===== config.mk =====
export PLATFORM = asap7
export DESIGN_NAME = mem_access_stage
export DESIGN_NICKNAME = d
export VERILOG_FILES = /design/src/rtl/mem_access_stage.sv
export SDC_FILE = /design/constraint.sdc
export NUM_CORES = 1
export LEC_CHECK = 0
export ABC_AREA = 1
export BUFFER_PORTS_ARGS = -buffer_cell BUFx2_ASAP7_75t_R
export CAP_MARGIN = 20
export CORE_MARGIN = 1
export CORE_UTILIZATION = 55
export CORNER = TC
export CTS_BUF_LIST = BUFx4_ASAP7_75t_R BUFx8_ASAP7_75t_R
export DETAILED_ROUTE_END_ITERATION = 8
export PLACE_DENSITY = 0.85
export SLEW_MARGIN = 30
export SYNTH_ARGS = -nofsm -noshare
export SYNTH_HDL_FRONTEND = slang
export SYNTH_SLANG_ARGS = --single-unit

===== constraint.sdc =====
# times in ps, capacitances in fF
create_clock -name clk -period 340 [get_ports clk]
set_clock_uncertainty 10 [all_clocks]
set_input_delay 17 -clock clk [delete_from_list [all_inputs] [get_ports clk]]
set_output_delay 17 -clock clk [all_outputs]
set_load 10 [all_outputs]

===== src/rtl/mem_access_stage.sv =====
// -----------------------------------------------------------------------------
// mem_access_stage
//   Consumer side of the EX/MEM pipeline register. Performs the single data
//   memory transaction of a load/store over a req/ack handshake, stalls the
//   upstream pipeline while that transaction is outstanding, and drives the
//   single register-file writeback port (ALU result, loaded data, or the
//   updated base register).
//
// Optional feature macro: MEM_TIMEOUT_EN
//   Defined   -> REQ gives up after TIMEOUT_CYCLES cycles without ack,
//                pulses mem_fault for one cycle and performs no writeback.
//   Undefined -> REQ waits for ack indefinitely; mem_fault is tied 0.
//
// Ports
//   clk, reset         clock; synchronous active-high reset
//   valid_in .. alu_result_in   registered EX/MEM fields (sampled in IDLE only)
//   stall_o            hold EX/MEM contents (state != IDLE)
//   dmem_req/we/addr/be/wdata   data memory request side
//   dmem_ack/rdata     data memory response (rdata valid with ack)
//   wb_valid/wb_rd/wb_data      register-file writeback, one cycle per write
//   mem_fault          one-cycle timeout pulse
//
// Handshake: dmem_req is high for every cycle the FSM sits in REQ, and all
// dmem_* request fields stay constant during that time. A transfer completes
// on the first rising edge where dmem_req and dmem_ack are both high;
// dmem_rdata is taken on that same edge. dmem_req drops on the following
// cycle, so back-to-back accesses are always separated by an IDLE cycle.
// dmem_ack seen outside REQ is ignored.
// -----------------------------------------------------------------------------
module mem_access_stage #(
  parameter int TIMEOUT_CYCLES = 16
) (
  input  logic        clk,
  input  logic        reset,
  input  logic        valid_in,
  input  logic        mem_en_in,
  input  logic        load_store_in,
  input  logic        byte_word_in,
  input  logic        pre_post_in,
  input  logic        write_back_in,
  input  logic        reg_write_in,
  input  logic [3:0]  rd_in,
  input  logic [3:0]  rn_in,
  input  logic [31:0] base_in,
  input  logic [31:0] addr_final_in,
  input  logic [31:0] store_data_in,
  input  logic [31:0] alu_result_in,
  output logic        stall_o,
  output logic        dmem_req,
  output logic        dmem_we,
  output logic [31:0] dmem_addr,
  output logic [3:0]  dmem_be,
  output logic [31:0] dmem_wdata,
  input  logic        dmem_ack,
  input  logic [31:0] dmem_rdata,
  output logic        wb_valid,
  output logic [3:0]  wb_rd,
  output logic [31:0] wb_data,
  output logic        mem_fault
);

  typedef enum logic [1:0] {
    ST_IDLE = 2'd0,
    ST_REQ  = 2'd1,
    ST_BASE = 2'd2
  } state_e;

  // state_q is the FSM state visible to checkers
  state_e      state_q, state_d;

  // Latched transaction fields
  logic        load_q, load_d;
  logic        byte_q, byte_d;
  logic        wbk_q, wbk_d;
  logic [3:0]  rd_q, rd_d;
  logic [3:0]  rn_q, rn_d;
  logic [31:0] ea_q, ea_d;
  logic [31:0] af_q, af_d;
  logic [31:0] sd_q, sd_d;

  // Writeback / fault registers
  logic        wb_valid_q, wb_valid_d;
  logic [3:0]  wb_rd_q, wb_rd_d;
  logic [31:0] wb_data_q, wb_data_d;
  logic        mem_fault_q, mem_fault_d;

  logic        launch;
  logic        timeout;
  logic [31:0] rdata_shift;

  assign launch = valid_in && mem_en_in;

`ifdef MEM_TIMEOUT_EN
  localparam int CW = (TIMEOUT_CYCLES < 2) ? 1 : $clog2(TIMEOUT_CYCLES);
  logic [CW-1:0] cnt_q, cnt_d;

  // Fires on the TIMEOUT_CYCLES-th REQ cycle without ack; ack wins on that cycle.
  assign timeout = (state_q == ST_REQ) && !dmem_ack &&
                   (cnt_q == CW'(TIMEOUT_CYCLES - 1));

  always_ff @(posedge clk) begin
    if (reset) cnt_q <= '0;
    else       cnt_q <= cnt_d;
  end

  always_comb begin
    cnt_d = cnt_q;
    if (state_q == ST_IDLE && launch)        cnt_d = '0;
    else if (state_q == ST_REQ && !dmem_ack) cnt_d = cnt_q + 1'b1;
  end
`else
  logic [31:0] timeout_unused;
  assign timeout_unused = 32'(TIMEOUT_CYCLES);
  assign timeout        = 1'b0;
`endif

  // ---------------------------------------------------------------------------
  // State and data registers
  // ---------------------------------------------------------------------------
  always_ff @(posedge clk) begin
    if (reset) begin
      state_q     <= ST_IDLE;
      load_q      <= 1'b0;
      byte_q      <= 1'b0;
      wbk_q       <= 1'b0;
      rd_q        <= '0;
      rn_q        <= '0;
      ea_q        <= '0;
      af_q        <= '0;
      sd_q        <= '0;
      wb_valid_q  <= 1'b0;
      wb_rd_q     <= '0;
      wb_data_q   <= '0;
      mem_fault_q <= 1'b0;
    end else begin
      state_q     <= state_d;
      load_q      <= load_d;
      byte_q      <= byte_d;
      wbk_q       <= wbk_d;
      rd_q        <= rd_d;
      rn_q        <= rn_d;
      ea_q        <= ea_d;
      af_q        <= af_d;
      sd_q        <= sd_d;
      wb_valid_q  <= wb_valid_d;
      wb_rd_q     <= wb_rd_d;
      wb_data_q   <= wb_data_d;
      mem_fault_q <= mem_fault_d;
    end
  end

  // ---------------------------------------------------------------------------
  // Next-state logic
  // ---------------------------------------------------------------------------
  always_comb begin
    state_d = state_q;
    unique case (state_q)
      ST_IDLE: if (launch) state_d = ST_REQ;
      ST_REQ: begin
        if (dmem_ack) begin
          // A load into the base register keeps the loaded value; the base
          // update is dropped.
          if (load_q) state_d = (wbk_q && (rn_q != rd_q)) ? ST_BASE : ST_IDLE;
          else        state_d = wbk_q ? ST_BASE : ST_IDLE;
        end else if (timeout) begin
          state_d = ST_IDLE;
        end
      end
      ST_BASE: state_d = ST_IDLE;
      default: state_d = ST_IDLE;
    endcase
  end

  // ---------------------------------------------------------------------------
  // Output / datapath logic
  // ---------------------------------------------------------------------------
  assign rdata_shift = dmem_rdata >> {ea_q[1:0], 3'b000};

  always_comb begin
    load_d      = load_q;
    byte_d      = byte_q;
    wbk_d       = wbk_q;
    rd_d        = rd_q;
    rn_d        = rn_q;
    ea_d        = ea_q;
    af_d        = af_q;
    sd_d        = sd_q;
    wb_valid_d  = 1'b0;
    wb_rd_d     = wb_rd_q;
    wb_data_d   = wb_data_q;
    mem_fault_d = 1'b0;

    unique case (state_q)
      ST_IDLE: begin
        if (launch) begin
          load_d = load_store_in;
          byte_d = byte_word_in;
          wbk_d  = write_back_in;
          rd_d   = rd_in;
          rn_d   = rn_in;
          ea_d   = pre_post_in ? addr_final_in : base_in;
          af_d   = addr_final_in;
          sd_d   = store_data_in;
        end else if (valid_in && reg_write_in) begin
          wb_valid_d = 1'b1;
          wb_rd_d    = rd_in;
          wb_data_d  = alu_result_in;
        end
      end
      ST_REQ: begin
        if (dmem_ack && load_q) begin
          wb_valid_d = 1'b1;
          wb_rd_d    = rd_q;
          wb_data_d  = byte_q ? {24'h0, rdata_shift[7:0]} : dmem_rdata;
        end
        mem_fault_d = timeout;
      end
      ST_BASE: begin
        wb_valid_d = 1'b1;
        wb_rd_d    = rn_q;
        wb_data_d  = af_q;
      end
      default: ;
    endcase
  end

  // Memory request fields are decoded from registered state, so they are
  // glitch-free and constant for the whole REQ residency.
  always_comb begin
    stall_o    = (state_q != ST_IDLE);
    dmem_req   = (state_q == ST_REQ);
    dmem_we    = 1'b0;
    dmem_addr  = '0;
    dmem_be    = '0;
    dmem_wdata = '0;
    if (dmem_req) begin
      dmem_we    = !load_q;
      dmem_addr  = {ea_q[31:2], 2'b00};
      dmem_be    = byte_q ? (4'b0001 << ea_q[1:0]) : 4'hF;
      dmem_wdata = byte_q ? {4{sd_q[7:0]}} : sd_q;
    end
  end

  assign wb_valid  = wb_valid_q;
  assign wb_rd     = wb_rd_q;
  assign wb_data   = wb_data_q;
  assign mem_fault = mem_fault_q;

endmodule


# Word-level counts from Yosys, hierarchy flattened
# Index checks and enable logic that the tools add are counted.
classes:
  n_eq_ne: 8
  reduce_logical: 11
  n_shift: 2
  muxes: 26
ops:
  columns: ["cell", "n"]
  rows:
  - ["$mux W32", 8]
  - ["$pmux W32 S3", 1]
  - ["$shr A32 B5 Y8", 1]
  - ["$mux W4", 5]
  - ["$pmux W4 S3", 1]
  - ["$mux W2", 5]
  - ["$ne A2 B2 Y1 const B", 3]
  - ["$logic_and A1 B1 Y1", 4]
  - ["$mux W1", 4]
  - ["$ne A2 B1 Y1 const B", 2]
  - ["$ne A4 B4 Y1", 1]
  - ["$pmux W2 S2", 1]
  - ["$reduce_and A2 Y1", 2]
  - ["$reduce_and A4 Y1", 1]
  - ["$shl A1 B2 Y4 const A", 1]
  - ["$pmux W1 S3", 1]
  - ["$reduce_bool A3 Y1", 1]
  - ["$eq A2 B1 Y1 const B", 1]
  - ["$eq A2 B2 Y1 const B", 1]
  - ["$logic_not A2 Y1", 1]
  - ["$reduce_bool A2 Y1", 1]
  - ["$logic_not A1 Y1", 1]
word_totals:
  input_bits: 178
  regBits: 146

# Depth between registers and ports, before layout
# Gate-level depths: netlist (run 1).
logic_depth:
  ltp_word: 6
  depth_mapped: 9

# Worst setup path before layout (run 1)
# Ideal clock, no wire load.
synth_path:
  path_type: "reg2out"
  startpoint: "register state_q[0]"
  endpoint: "output port dmem_addr[26]"
  path_stages_with_launch: 7
  path_buffers: 3
  arrival_ps: 261.3
  path_slack_ps: 51.7
  cell_sequence: "DFFHQNx1 > BUFx12f > INVx4 > NAND2x2 > BUFx2 > BUFx2 > NOR2x1"
synth_between:
  elab_chain_len: 2
synth_rtl:
  columns: ["item", "line_no", "rtl"]
  rows:
  - ["from (decl)", "69", "state_e state_q, state_d;"]
  - ["from (signal assigned)", "136", "state_q <= state_d;"]
  - ["$eq A2 B1 Y1", "231", "dmem_req = (state_q == ST_REQ);"]
  - ["$mux W32", "236", "if (dmem_req) begin"]
  - ["to (decl)", "51", "output logic [31:0] dmem_addr,"]
# No other way between the ends.

# Final worst setup path (run 1)
layout_path:
  startpoint: "register state_q[0]"
  endpoint: "output port dmem_addr[17]"
# The elaborated chain is that of the path after synthesis.

==> results by group, run 1 <==
Timing
  – Final setup vio count: 2
  – Slew Viols, Final: 0
  – Period utilization: 101.7%
  – Final Hold Vio Count: 0
  – Fin worst setup slack: -5.712 ps
  – Worst slew margin: 63.60%
  – Slew of the pin with the lowest slew margin: around 120 ps
  – Tmin final: approximately 350 ps
  – Fmax: about 2.9 GHz

Critical path
  – Critical path data arrival time: 319 ps
  – Largest fanout on the critical path: 32
  – Crit end category: primary output
  – CP Class: flip-flop to primary output
  – Crit path required time: between 300 and 400 ps
  – Startpoint types: flip-flop

Drt
  – Wirelength per Cell: 2.143 um
  – Initial DRT Pass Iterations: 4
  – Final wirelength: 3.937 mm
  – DRT iter0 DRCs: between 200 and 300
  – DR vias: between 10000 and 15000
  – ANT nets after route: 0
  – Vias per inst: slightly below 7
  – # DRC: 0

Die
  – Io pins: ~290
  – Num rows: 55
  – Die X: around 17 um
  – Initial Util: around 55%
  – Die height: 16.94 um
  – Die ar.: 287.0 um2
  – Core area: roughly 220 um2

Yosys
  – Main flop type after synthesis: DFFHQNx1
  – Sequential fraction of the synthesis area: approximately a third
  – FF+latch count, synth: ~150
  – Largest cells by area after synthesis: DFFHQNx1 35%, OA21x2 12%, NAND2x1 8.1%
  – Synth Warn #: 1
  – Syn avg cell area: 0.1212 um2
  – Post-synth ARST share: 0%
  – Top-count cell post-synth: OA21x2
  – Post-Synthesis Cells: just over 1000
  – Post-Syn Area: ~120 um2
  – Most instantiated cells after synthesis: 148 x OA21x2, 146 x DFFHQNx1, 133 x INVx1
  – Post-synth top area share: approximately a third
  – Area leader, netlist: DFFHQNx1
  – Post-synth cell types: 31

Status
  – Outcome: finished, violations left
  – Failing checks: setup timing

Clock network
  – Cts bufs inserted: 17
  – Clk sinks: 146
  – CTS tree: built
  – Worst-skew pair later-pin latency: slightly below 80 ps
  – H-tree Lvls: 4
  – Clock transition at path regs: roughly 18 ps
  – Root Buffer Master: BUFx4
  – Clk buf depth: 2

Power and ir drop
  – Lkg Pwr: about 170 nW
  – Tot Pwr: between 0.001 and 0.0015 W
  – P_sw: roughly 0.00046 W
  – Clock Power Share: between 20% and 30%
  – Max IR drop VDD: between 3 and 4 mV
  – Logic pwr share: between 30% and 40%
  – Sw frac: 32.47%
  – Power per Cell Area: 7759 nW/um2
  – Internal Power: around 0.00095 W
  – Sequential share of power: between 40% and 50%

GRT
  – Global-route wire length before repair: 5.296 mm
  – Number of global-route vias before repair: around 11000
  – Total congestion overflow: 0
  – Largest net degree at the start of global routing: 77
  – Total Routing Usage GR: 14.33%

Finish
  – Share of post-route cells with drive strength above 1: a little under two thirds
  – Nets: 1893
  – Final Util: around 82%
  – Filler cells: around 860
  – Sequential cell area: about 43 um2
  – Antenna cells: 0
  – Multi-input logic area: just under 70 um2
  – Post-route cell area: between 150 and 200 um2
  – Area grow syn2layout: 47.94%

Place
  – Placed standard-cell area: 142.4 um2
  – Routability cong.: between 0.6 and 0.7
  – Detail Placement HPWL: between 2 and 2.5 mm
  – Port Buf Inserts: 283

Min path
  – Hold WC Path Type: input pin to flip-flop

Flow run
  – Max_cap viols: 0
cells in the final DEF, fill, tap and decap left out, types with 11 or more instances in the layout:
cell type and instances:
BUFx2 709, OA21x2 148, DFFHQNx1 142, INVx1 131
NAND2x1 114, AO21x1 60, AND2x2 58, NOR2x1 50
AOI21x1 45, OA211x2 35, BUFx3 33, AOI22x1 28
NOR2x2 27, AND3x2 20, OAI21x1 17, BUFx8 16
NAND3x1 12, AND3x1 11
timing repair:
item	4_1_cts	5_1_grt
pin swaps	1	1
endpoints found under the setup margin	68	28
gates cloned	2	0
hold buffers	278	169
gates resized for setup	26	17
setup buffers	3	6
endpoints found under the hold margin	145	84
power by group through the flow:
stage / Sequential, W / Clock (W) / Combinational, W
finish: 0.000576 / 0.000393 / 0.000440
global route: 0.000577 / 0.000409 / 0.000453
CTS: 0.000576 / 0.000393 / 0.000393
detailed placement: 0.000593 / 0 / 0.000330
global placement: 0.000592 / 0 / 0.000328
floorplan: 0.000588 / 0 / 0.000266
registers in the layout (all words and copies together) (netlist names):
signal	count
af_q	32
ea_q	32
sd_q	32
wb_data	32
rd_q	4
rn_q	4
wb_rd	4
state_q	2
byte_q	1
load_q	1
wb_valid	1
wbk_q	1
metrics by stage:
step | hold WS [ps] | cells | setup TNS, ps | setup slack, ps
2_1_floorplan | 15.82 | 1015 | 0 | 51.65
3_3_place_gp | 32.71 | 1348 | 0 | 35.32
3_5_place_dp | 32.98 | 1348 | 0 | 28.38
4_1_cts | -33.16 | 1662 | 0 | 1.607
5_1_grt | -0.9930 | 1837 | -116.1 | -12.67
6_report | 3.048 | 1837 | -6.918 | -5.712
logic make-up (layout without fill, tap and decap cells):
kind of cell	Yosys count	after routing	share of synthesized area [%]
flip-flops	146	146	34.68
AO/OA/AOI/OAI	341	341	30.07
AND/OR/NAND/NOR	305	305	24.37
XOR/XNOR	3	3	0.3919
other	1	3	0.03563
buffers and inverters	217	929	10.46
per-layer routing:
| metal | up-vias | routed length, um | global-route usage (%) |
|---|---|---|---|
| M1 | 4699 | - | - |
| M2 | 6530 | 1250 | 31.78 |
| M3 | 1158 | 1950 | 28.33 |
| M4 | 223 | 516 | 5.280 |
| M5 | 2 | 219 | 4.786 |
| M6 | 2 | 0 | 0 |
| M7 | - | 0 | 0 |
worst max-delay path, stage by stage, from the launching register on:
cell and delay [ps]:
DFFHQNx2 68, INVx4 16, NAND2x2 21, BUFx24 35, NOR2x1 24, BUFx2 43
area by class of cell:
cell class                      count  share of cell area, %
Clock buffer                       18                  1.654
Inverter                          139                  3.492
Tap cell                          110                  1.766
Clock inverter                     13                 0.6983
Sequential cell                   146                  23.47
Tie cell                            3                0.07224
Timing Repair Buffer              759                  31.63
Multi-Input combinational cell    649                  37.22
path summary, 6_finish.rpt:
check / from / end / slack, ps / cells after the start
hold reg to reg: wbk_q / state_q[1] / 58 / 2
hold / removal: dmem_rdata[3] / wb_data[3] / 3 / 6
setup / recovery: state_q[0] / dmem_addr[17] / -6 / 5
setup reg to reg: state_q[0] / sd_q[15] / 13 / 8
No activity file was read; power rests on OpenSTA's default activity.
==> run 2, diff against run 1 <==
- SETUP_SLACK_MARGIN: default -> 20.0
==> results by group, run 2 (synthesis gave the netlist of run 1 again) <==
Critical path
  – Cell repeated most along the worst path: BUFx3
  – Worst Setup SP: state_q[0]
  – WP buf/inv: 5 (+2)
  – Slowest cell on the critical path: DFFHQNx2
  – Reg-to-reg endpoint: af_q[16]
  – Crit end category: flip-flop
  – End point of the critical path: af_q[16]
  – Critical path depth: 8 (+3)
  – Crit path required time: 396 ps (+83 ps)
  – CP cell instances: BUFx3, BUFx3, NAND2x2, NOR2x1, INVx4, BUFx6f, OA21x2, BUFx2
  – CP Class: flip-flop to flip-flop
  – Largest fanout on the critical path: 66 (+110%)
  – Critical path data arrival time: 383 ps (+65 ps)
  – CP delay by family, top: buffers and inverters
  – Startpoint types: flip-flop
  – Slowest Stage Delay on Critical Path: 69 ps (about the same)
  – Register-to-register setup slack: 13 ps (about the same)
  – FF-to-FF path depth: 8 (unchanged)
  – Worst R2R Start: state_q[0]

Die
  – Initial Util: 55.47% (unchanged)
  – Die X: 16.94 um (unchanged)
  – Core area: 221.3 um2 (unchanged)
  – Die ar.: 287.0 um2 (unchanged)
  – Die height: 16.94 um (unchanged)
  – Io pins: 287 (unchanged)
  – Num rows: 55 (unchanged)

Drt
  – DRT iter0 DRCs: 290 (+3.6%)
  – ANT nets after route: 0 (unchanged)
  – # DRC: 0 (unchanged)
  – Initial DRT Pass Iterations: 4 (unchanged)
  – DR vias: 12678 (+0.51%)
  – Final wirelength: 4.199 mm (+6.7%)
  – Wirelength per Cell: 2.282 um (+6.5%)
  – DRT M2 WL: 1.243 mm (-0.56%)
  – Routed length on M3: 2.120 mm (+8.7%)
  – Detail Route M4 WL: 596 um (+16%)
  – Vias per inst: 6.890 (+0.34%)

GRT
  – Number of global-route vias before repair: 10948 (+0.20%)
  – Total Routing Usage GR: 14.79% (+0.46 points)
  – Total congestion overflow: 0 (unchanged)
  – Global-route wire length before repair: 5.416 mm (+2.3%)
  – Largest net degree at the start of global routing: 77 (unchanged)

Clock network
  – Clk buf depth: 2 (unchanged)
  – Clk sinks: 146 (unchanged)
  – Clock transition at path regs: 17 ps (about the same)
  – H-tree Lvls: 4 (unchanged)
  – Worst-skew pair later-pin latency: 79 ps (about the same)
  – Root Buffer Master: BUFx4
  – CTS tree: built
  – Cts bufs inserted: 17 (unchanged)

Power and ir drop
  – Lkg Pwr: 181.2 nW (+4.2%)
  – Sequential share of power: 40.5% (-0.4 points)
  – Clock Power Share: 27.8% (about the same)
  – Max IR drop VDD: 4.579 mV (+34%)
  – Power per Cell Area: 7716 nW/um2 (-0.54%)
  – Internal Power: 0.0009571 W (+0.58%)
  – P_sw: 0.0004689 W (+2.5%)
  – Logic pwr share: 31.7% (+0.5 points)
  – Sw frac: 32.88% (+0.42 points)

Status
  – Outcome: finished, final reports clean

Place
  – Pre-CTS setup slack: 28.38 ps (unchanged)
  – Detail Placement HPWL: 2.227 mm (unchanged)
  – Routability cong.: 0.6102 (unchanged)
  – Port Buf Inserts: 283 (unchanged)

Finish
  – Nets: 1896 (+0.16%)
  – Commonest non-fill, non-tap cells in the layout: 668 x BUFx2, 148 x OA21x2, 141 x DFFHQNx1
  – Area grow syn2layout: 50.54%
  – Antenna cells: 0 (unchanged)
  – Filler cells: 809 (-5.4%)
  – Share of post-route cells with drive strength above 1: 64.57% (+1.1 points)
  – Most common cell after layout, fill and taps aside: BUFx2

Timing
  – Tmin final: 327.0 ps (-18.68 ps)
  – Period utilization: 96.19% (-5.5 points)
  – Final Hold Vio Count: 0 (unchanged)
  – Fmax: 3.058 GHz (+5.7%)
  – Worst slew margin: 58.47% (-5.1 points)
  – Slew Viols, Final: 0 (unchanged)
  – Slew of the pin with the lowest slew margin: 132.9 ps (+16.40 ps)
  – Setup_tns: 0 ps (+6.918 ps)
  – Final setup vio count: 0 (-2)
  – RSZ-0062 raised after global routing: true
  – Fin worst setup slack: 12.97 ps (+18.68 ps)

Flow run
  – Max_cap viols: 0 (unchanged)

Min path
  – Hold WC Path Type: input pin to flip-flop
-- run 2: changes by cell type in the layout (fill, tap and decap cells not counted), moves of 2 or more --
| cell | change |
|---|---|
| INVx2 | -2 |
| NOR2x1 | -15 |
| BUFx4f | +6 |
| BUFx3 | +24 |
| INVx3 | +2 |
| BUFx2 | -41 |
| NOR2x2 | +15 |
| NAND2x1 | -2 |
| NAND2x2 | +2 |
| BUFx6f | +12 |
-- run 2: stage by stage --
stage	cell area [um2]	hold WS (ps)	power, W	utilization [%]	instances
2_1_floorplan	122.9	15.82	0.0008535	-	1015
3_3_place_gp	142.4	32.71	0.0009207	64.35	1348
3_5_place_dp	142.4	32.98	0.0009230	64.35	1348
4_1_cts	170.2	-33.16	0.001367	76.90	1666
5_1_grt	184.8	0.1154	0.001452	83.51	1840
6_report	184.8	2.385	0.001426	83.51	1840
-- run 2: how the worst min path moves through the flow --
stage	start	to	depth (start not counted)	slack, ps
floorplan	dmem_rdata[0]	wb_data[0]	2	16
global route	store_data_in[27]	sd_q[27]	5	0.1
CTS	alu_result_in[0]	wb_data[0]	5	-33
global placement	byte_word_in	byte_q	2	33
finish	dmem_rdata[4]	wb_data[4]	6	2
detailed placement	byte_word_in	byte_q	2	33
-- run 2: area by class of cell --
type                       count  area (um2)  area share, %
clock buffer                  18       3.003          1.625
clock inverter                13       1.268         0.6863
inverter                     139       6.386          3.455
multi-input combinational    649       68.60          37.11
sequential                   146       42.65          23.07
tap                          110       3.208          1.735
tie                            3      0.1312        0.07099
timing repair buffer         762       59.59          32.24
-- run 2: timing repair --
item | in CTS | in global routing
setup endpoints to repair | 68 | 120
hold buffers | 278 | 166
pin swaps | 3 | 4
setup buffers | 7 | 6
gates resized for setup | 74 | 61
cloned | 2 | 2
endpoints found under the hold margin | 145 | 90
-- run 2: per-layer routing --
| metal | up-vias | GRT usage, % |
|---|---|---|
| M3 | 1254 | 29.91 |
| M5 | 2 | 4.929 |
| M4 | 221 | 5.555 |
| M2 | 6494 | 31.93 |
| M7 | - | 0 |
| M1 | 4705 | - |
| M6 | 2 | 0 |
-- run 2: tightest hold or removal path, stage by stage --
cell	delay (ps)
BUFx2	15
INVx1	11
NOR3x1	18
NOR3x1	15
AOI21x1	9
BUFx2	18
-- run 2: power groups by stage --
stage	Combinational (W)	Clock, W	Sequential, W
floorplan	0.000266	0	0.000588
global placement	0.000328	0	0.000592
detailed placement	0.000330	0	0.000593
CTS	0.000397	0.000393	0.000577
global route	0.000464	0.000409	0.000579
finish	0.000452	0.000396	0.000578
==> run 3, diff against run 2 <==
- CORE_MARGIN: 1 -> 1.2
==> results by group, run 3 (synthesis gave the netlist of run 1 again) <==
Timing
  – Final setup vio count: 0 (unchanged)
  – Setup_tns: 0 ps (unchanged)
  – Slew of the pin with the lowest slew margin: 129.1 ps (-3.817 ps)
  – Fmax: 3.037 GHz (-0.70%)
  – Tmin final: 329.3 ps (+2.290 ps)
  – Slew Viols, Final: 0 (unchanged)
  – RSZ-0062 raised after global routing: true
  – WHS: 2.107 ps (-0.2780 ps)
  – Worst slew margin: 59.67% (+1.2 points)
  – Final Hold Vio Count: 0 (unchanged)
  – Fin worst setup slack: 10.68 ps (-2.290 ps)
  – Period utilization: 96.86% (+0.67 points)

Power and ir drop
  – Sequential share of power: 39.6% (-0.9 points)
  – Lkg Pwr: 189.2 nW (+4.5%)
  – Power per Cell Area: 7805 nW/um2 (+1.1%)
  – Clock Power Share: 28.8% (+1.0 points)
  – Max IR drop VDD: 3.875 mV (-15%)
  – P_sw: 0.0004780 W (+1.9%)
  – Logic pwr share: 31.6% (about the same)
  – Sw frac: 32.75% (-0.13 points)
  – Internal Power: 0.0009814 W (+2.5%)

Finish
  – Final Util: 86.37% (+2.9 points)
  – Most common cell after layout, fill and taps aside: BUFx2
  – Nets: 1911 (+0.79%)
  – Antenna cells: 0 (unchanged)
  – Sequential cell area: 42.65 um2 (unchanged)
  – Area grow syn2layout: 52.31%
  – Post-route cell area: 187.0 um2 (+1.2%)
  – Filler cells: 675 (-17%)
  – Share of post-route cells with drive strength above 1: 64.32% (-0.25 points)
  – Commonest non-fill, non-tap cells in the layout: 658 x BUFx2, 148 x OA21x2, 141 x DFFHQNx1
  – Multi-input logic area: 68.02 um2 (-0.85%)

Die
  – Core area: 216.5 um2 (-2.2%)
  – Die ar.: 300.7 um2 (+4.8%)
  – Num rows: 54 (-1.8%)
  – Io pins: 287 (unchanged)
  – Die X: 17.34 um (+2.4%)
  – Die height: 17.34 um (+2.4%)
  – Initial Util: 56.71% (+1.2 points)

Critical path
  – CP cell instances: NAND2x2, BUFx6f, BUFx16f, NOR2x1, BUFx3
  – Register-to-register setup slack: 23 ps (+10 ps)
  – WP buf/inv: 3 (-2)
  – Crit end category: primary output
  – Worst R2R Start: state_q[1]
  – Startpoint types: flip-flop
  – Largest fanout on the critical path: 7 (-89%)
  – Slowest Stage Delay on Critical Path: 78 ps (+9 ps)
  – Worst Setup SP: state_q[1]
  – CP delay by family, top: buffers and inverters
  – Crit path required time: 313 ps (-83 ps)
  – CP Class: flip-flop to primary output
  – Slowest cell on the critical path: DFFHQNx2
  – Critical path data arrival time: 302 ps (-81 ps)

Clock network
  – Clock transition at path regs: 18 ps (about the same)
  – Worst-skew pair later-pin latency: 79 ps (about the same)
  – Root Buffer Master: BUFx4
  – CTS tree: built
  – Clk sinks: 146 (unchanged)
  – H-tree Lvls: 4 (unchanged)
  – Clk buf depth: 2 (unchanged)
  – Cts bufs inserted: 17 (unchanged)

Place
  – Placed standard-cell area: 143.0 um2 (+0.43%)
  – Routability cong.: 0.5803 (-4.9%)
  – Port Buf Inserts: 283 (unchanged)
  – Detail Placement HPWL: 2.355 mm (+5.8%)
  – Pre-CTS setup slack: 24.21 ps (-4.175 ps)

GRT
  – Largest net degree at the start of global routing: 74 (-3.9%)
  – Total congestion overflow: 0 (unchanged)
  – Number of global-route vias before repair: 11063 (+1.1%)
  – Total Routing Usage GR: 14.39% (-0.40 points)
  – Global-route wire length before repair: 5.581 mm (+3.0%)

Drt
  – # DRC: 0 (unchanged)
  – Final wirelength: 4.575 mm (+9.0%)
  – DRT iter0 DRCs: 255 (-12%)
  – DRT M2 WL: 1.358 mm (+9.3%)
  – Initial DRT Pass Iterations: 4 (unchanged)
  – Vias per inst: 7.065 (+2.5%)
  – Routed length on M3: 2.345 mm (+11%)
  – DR vias: 13098 (+3.3%)
  – Detail Route M4 WL: 613 um (+2.9%)
  – Wirelength per Cell: 2.468 um (+8.1%)
  – ANT nets after route: 0 (unchanged)

Status
  – Outcome: finished, final reports clean

Min path
  – Hold WC Path Type: input pin to flip-flop
  – Hold Path Origin: dmem_rdata[29]

Flow run
  – Max_cap viols: 0 (unchanged)
run 3: cell count changes in the layout (fill, tap and decap cells not counted), sizes merged:
| cell | before | now |
|---|---|---|
| BUF | 780 | 798 |
| CKINVDC | 1 | 0 |
| INV | 151 | 150 |
run 3: path summary, 6_finish.rpt:
| check | end | cells after the start |
|---|---|---|
| worst min register to register | state_q[1] | 2 |
| worst min-delay path | wb_data[5] | 6 |
| worst max register to register | af_q[16] | 7 |
| worst max-delay path | dmem_addr[28] | 5 |
run 3: final cells by class:
| cell class | instances | share of cell area [%] |
|---|---|---|
| flip-flops and latches | 146 | 22.81 |
| tie cells | 3 | 0.07017 |
| well taps | 108 | 1.684 |
| clock buffers | 21 | 1.809 |
| multi-input cells | 649 | 36.37 |
| clock inverters | 11 | 0.5302 |
| repair buffers | 777 | 33.33 |
| inverters | 139 | 3.399 |
run 3: power by group through the flow:
stage	combinational, W	clock [W]	sequential [W]
floorplan	0.000266	0	0.000588
global placement	0.000331	0	0.000592
CTS	0.000397	0.000414	0.000575
detailed placement	0.000333	0	0.000593
finish	0.000461	0.000420	0.000578
global route	0.000473	0.000430	0.000579
run 3: timing repair:
| action | 4_1_cts | 5_1_grt |
|---|---|---|
| setup buffers | 6 | 16 |
| pin swaps | 2 | 3 |
| gates cloned | 1 | 4 |
| endpoints found under the hold margin | 146 | 79 |
| hold buffers | 283 | 159 |
| resized for setup | 104 | 72 |
| endpoints found under the setup margin | 68 | 74 |
run 3: tightest hold or removal path, delay by kind of cell:
kind / cells / cell delay (ps)
AND/OR/NAND/NOR: 2 / 29
buffers and inverters: 2 / 36
AO/OA/AOI/OAI: 2 / 23
run 3: routing by layer:
metal	part of all wire, %	up-vias	GRT usage [%]
M1	-	4736	-
M2	30	6789	31.09
M5	5.6	0	5.532
M6	0	0	0
M3	51	1326	28.98
M4	13	247	4.694
M7	0	-	0
run 3: stage by stage:
| stage | total power, W | cells |
|---|---|---|
| 2_1_floorplan | 0.0008535 | 1015 |
| 3_3_place_gp | 0.0009229 | 1353 |
| 3_5_place_dp | 0.0009253 | 1353 |
| 4_1_cts | 0.001387 | 1675 |
| 5_1_grt | 0.001482 | 1854 |
| 6_report | 0.001460 | 1854 |
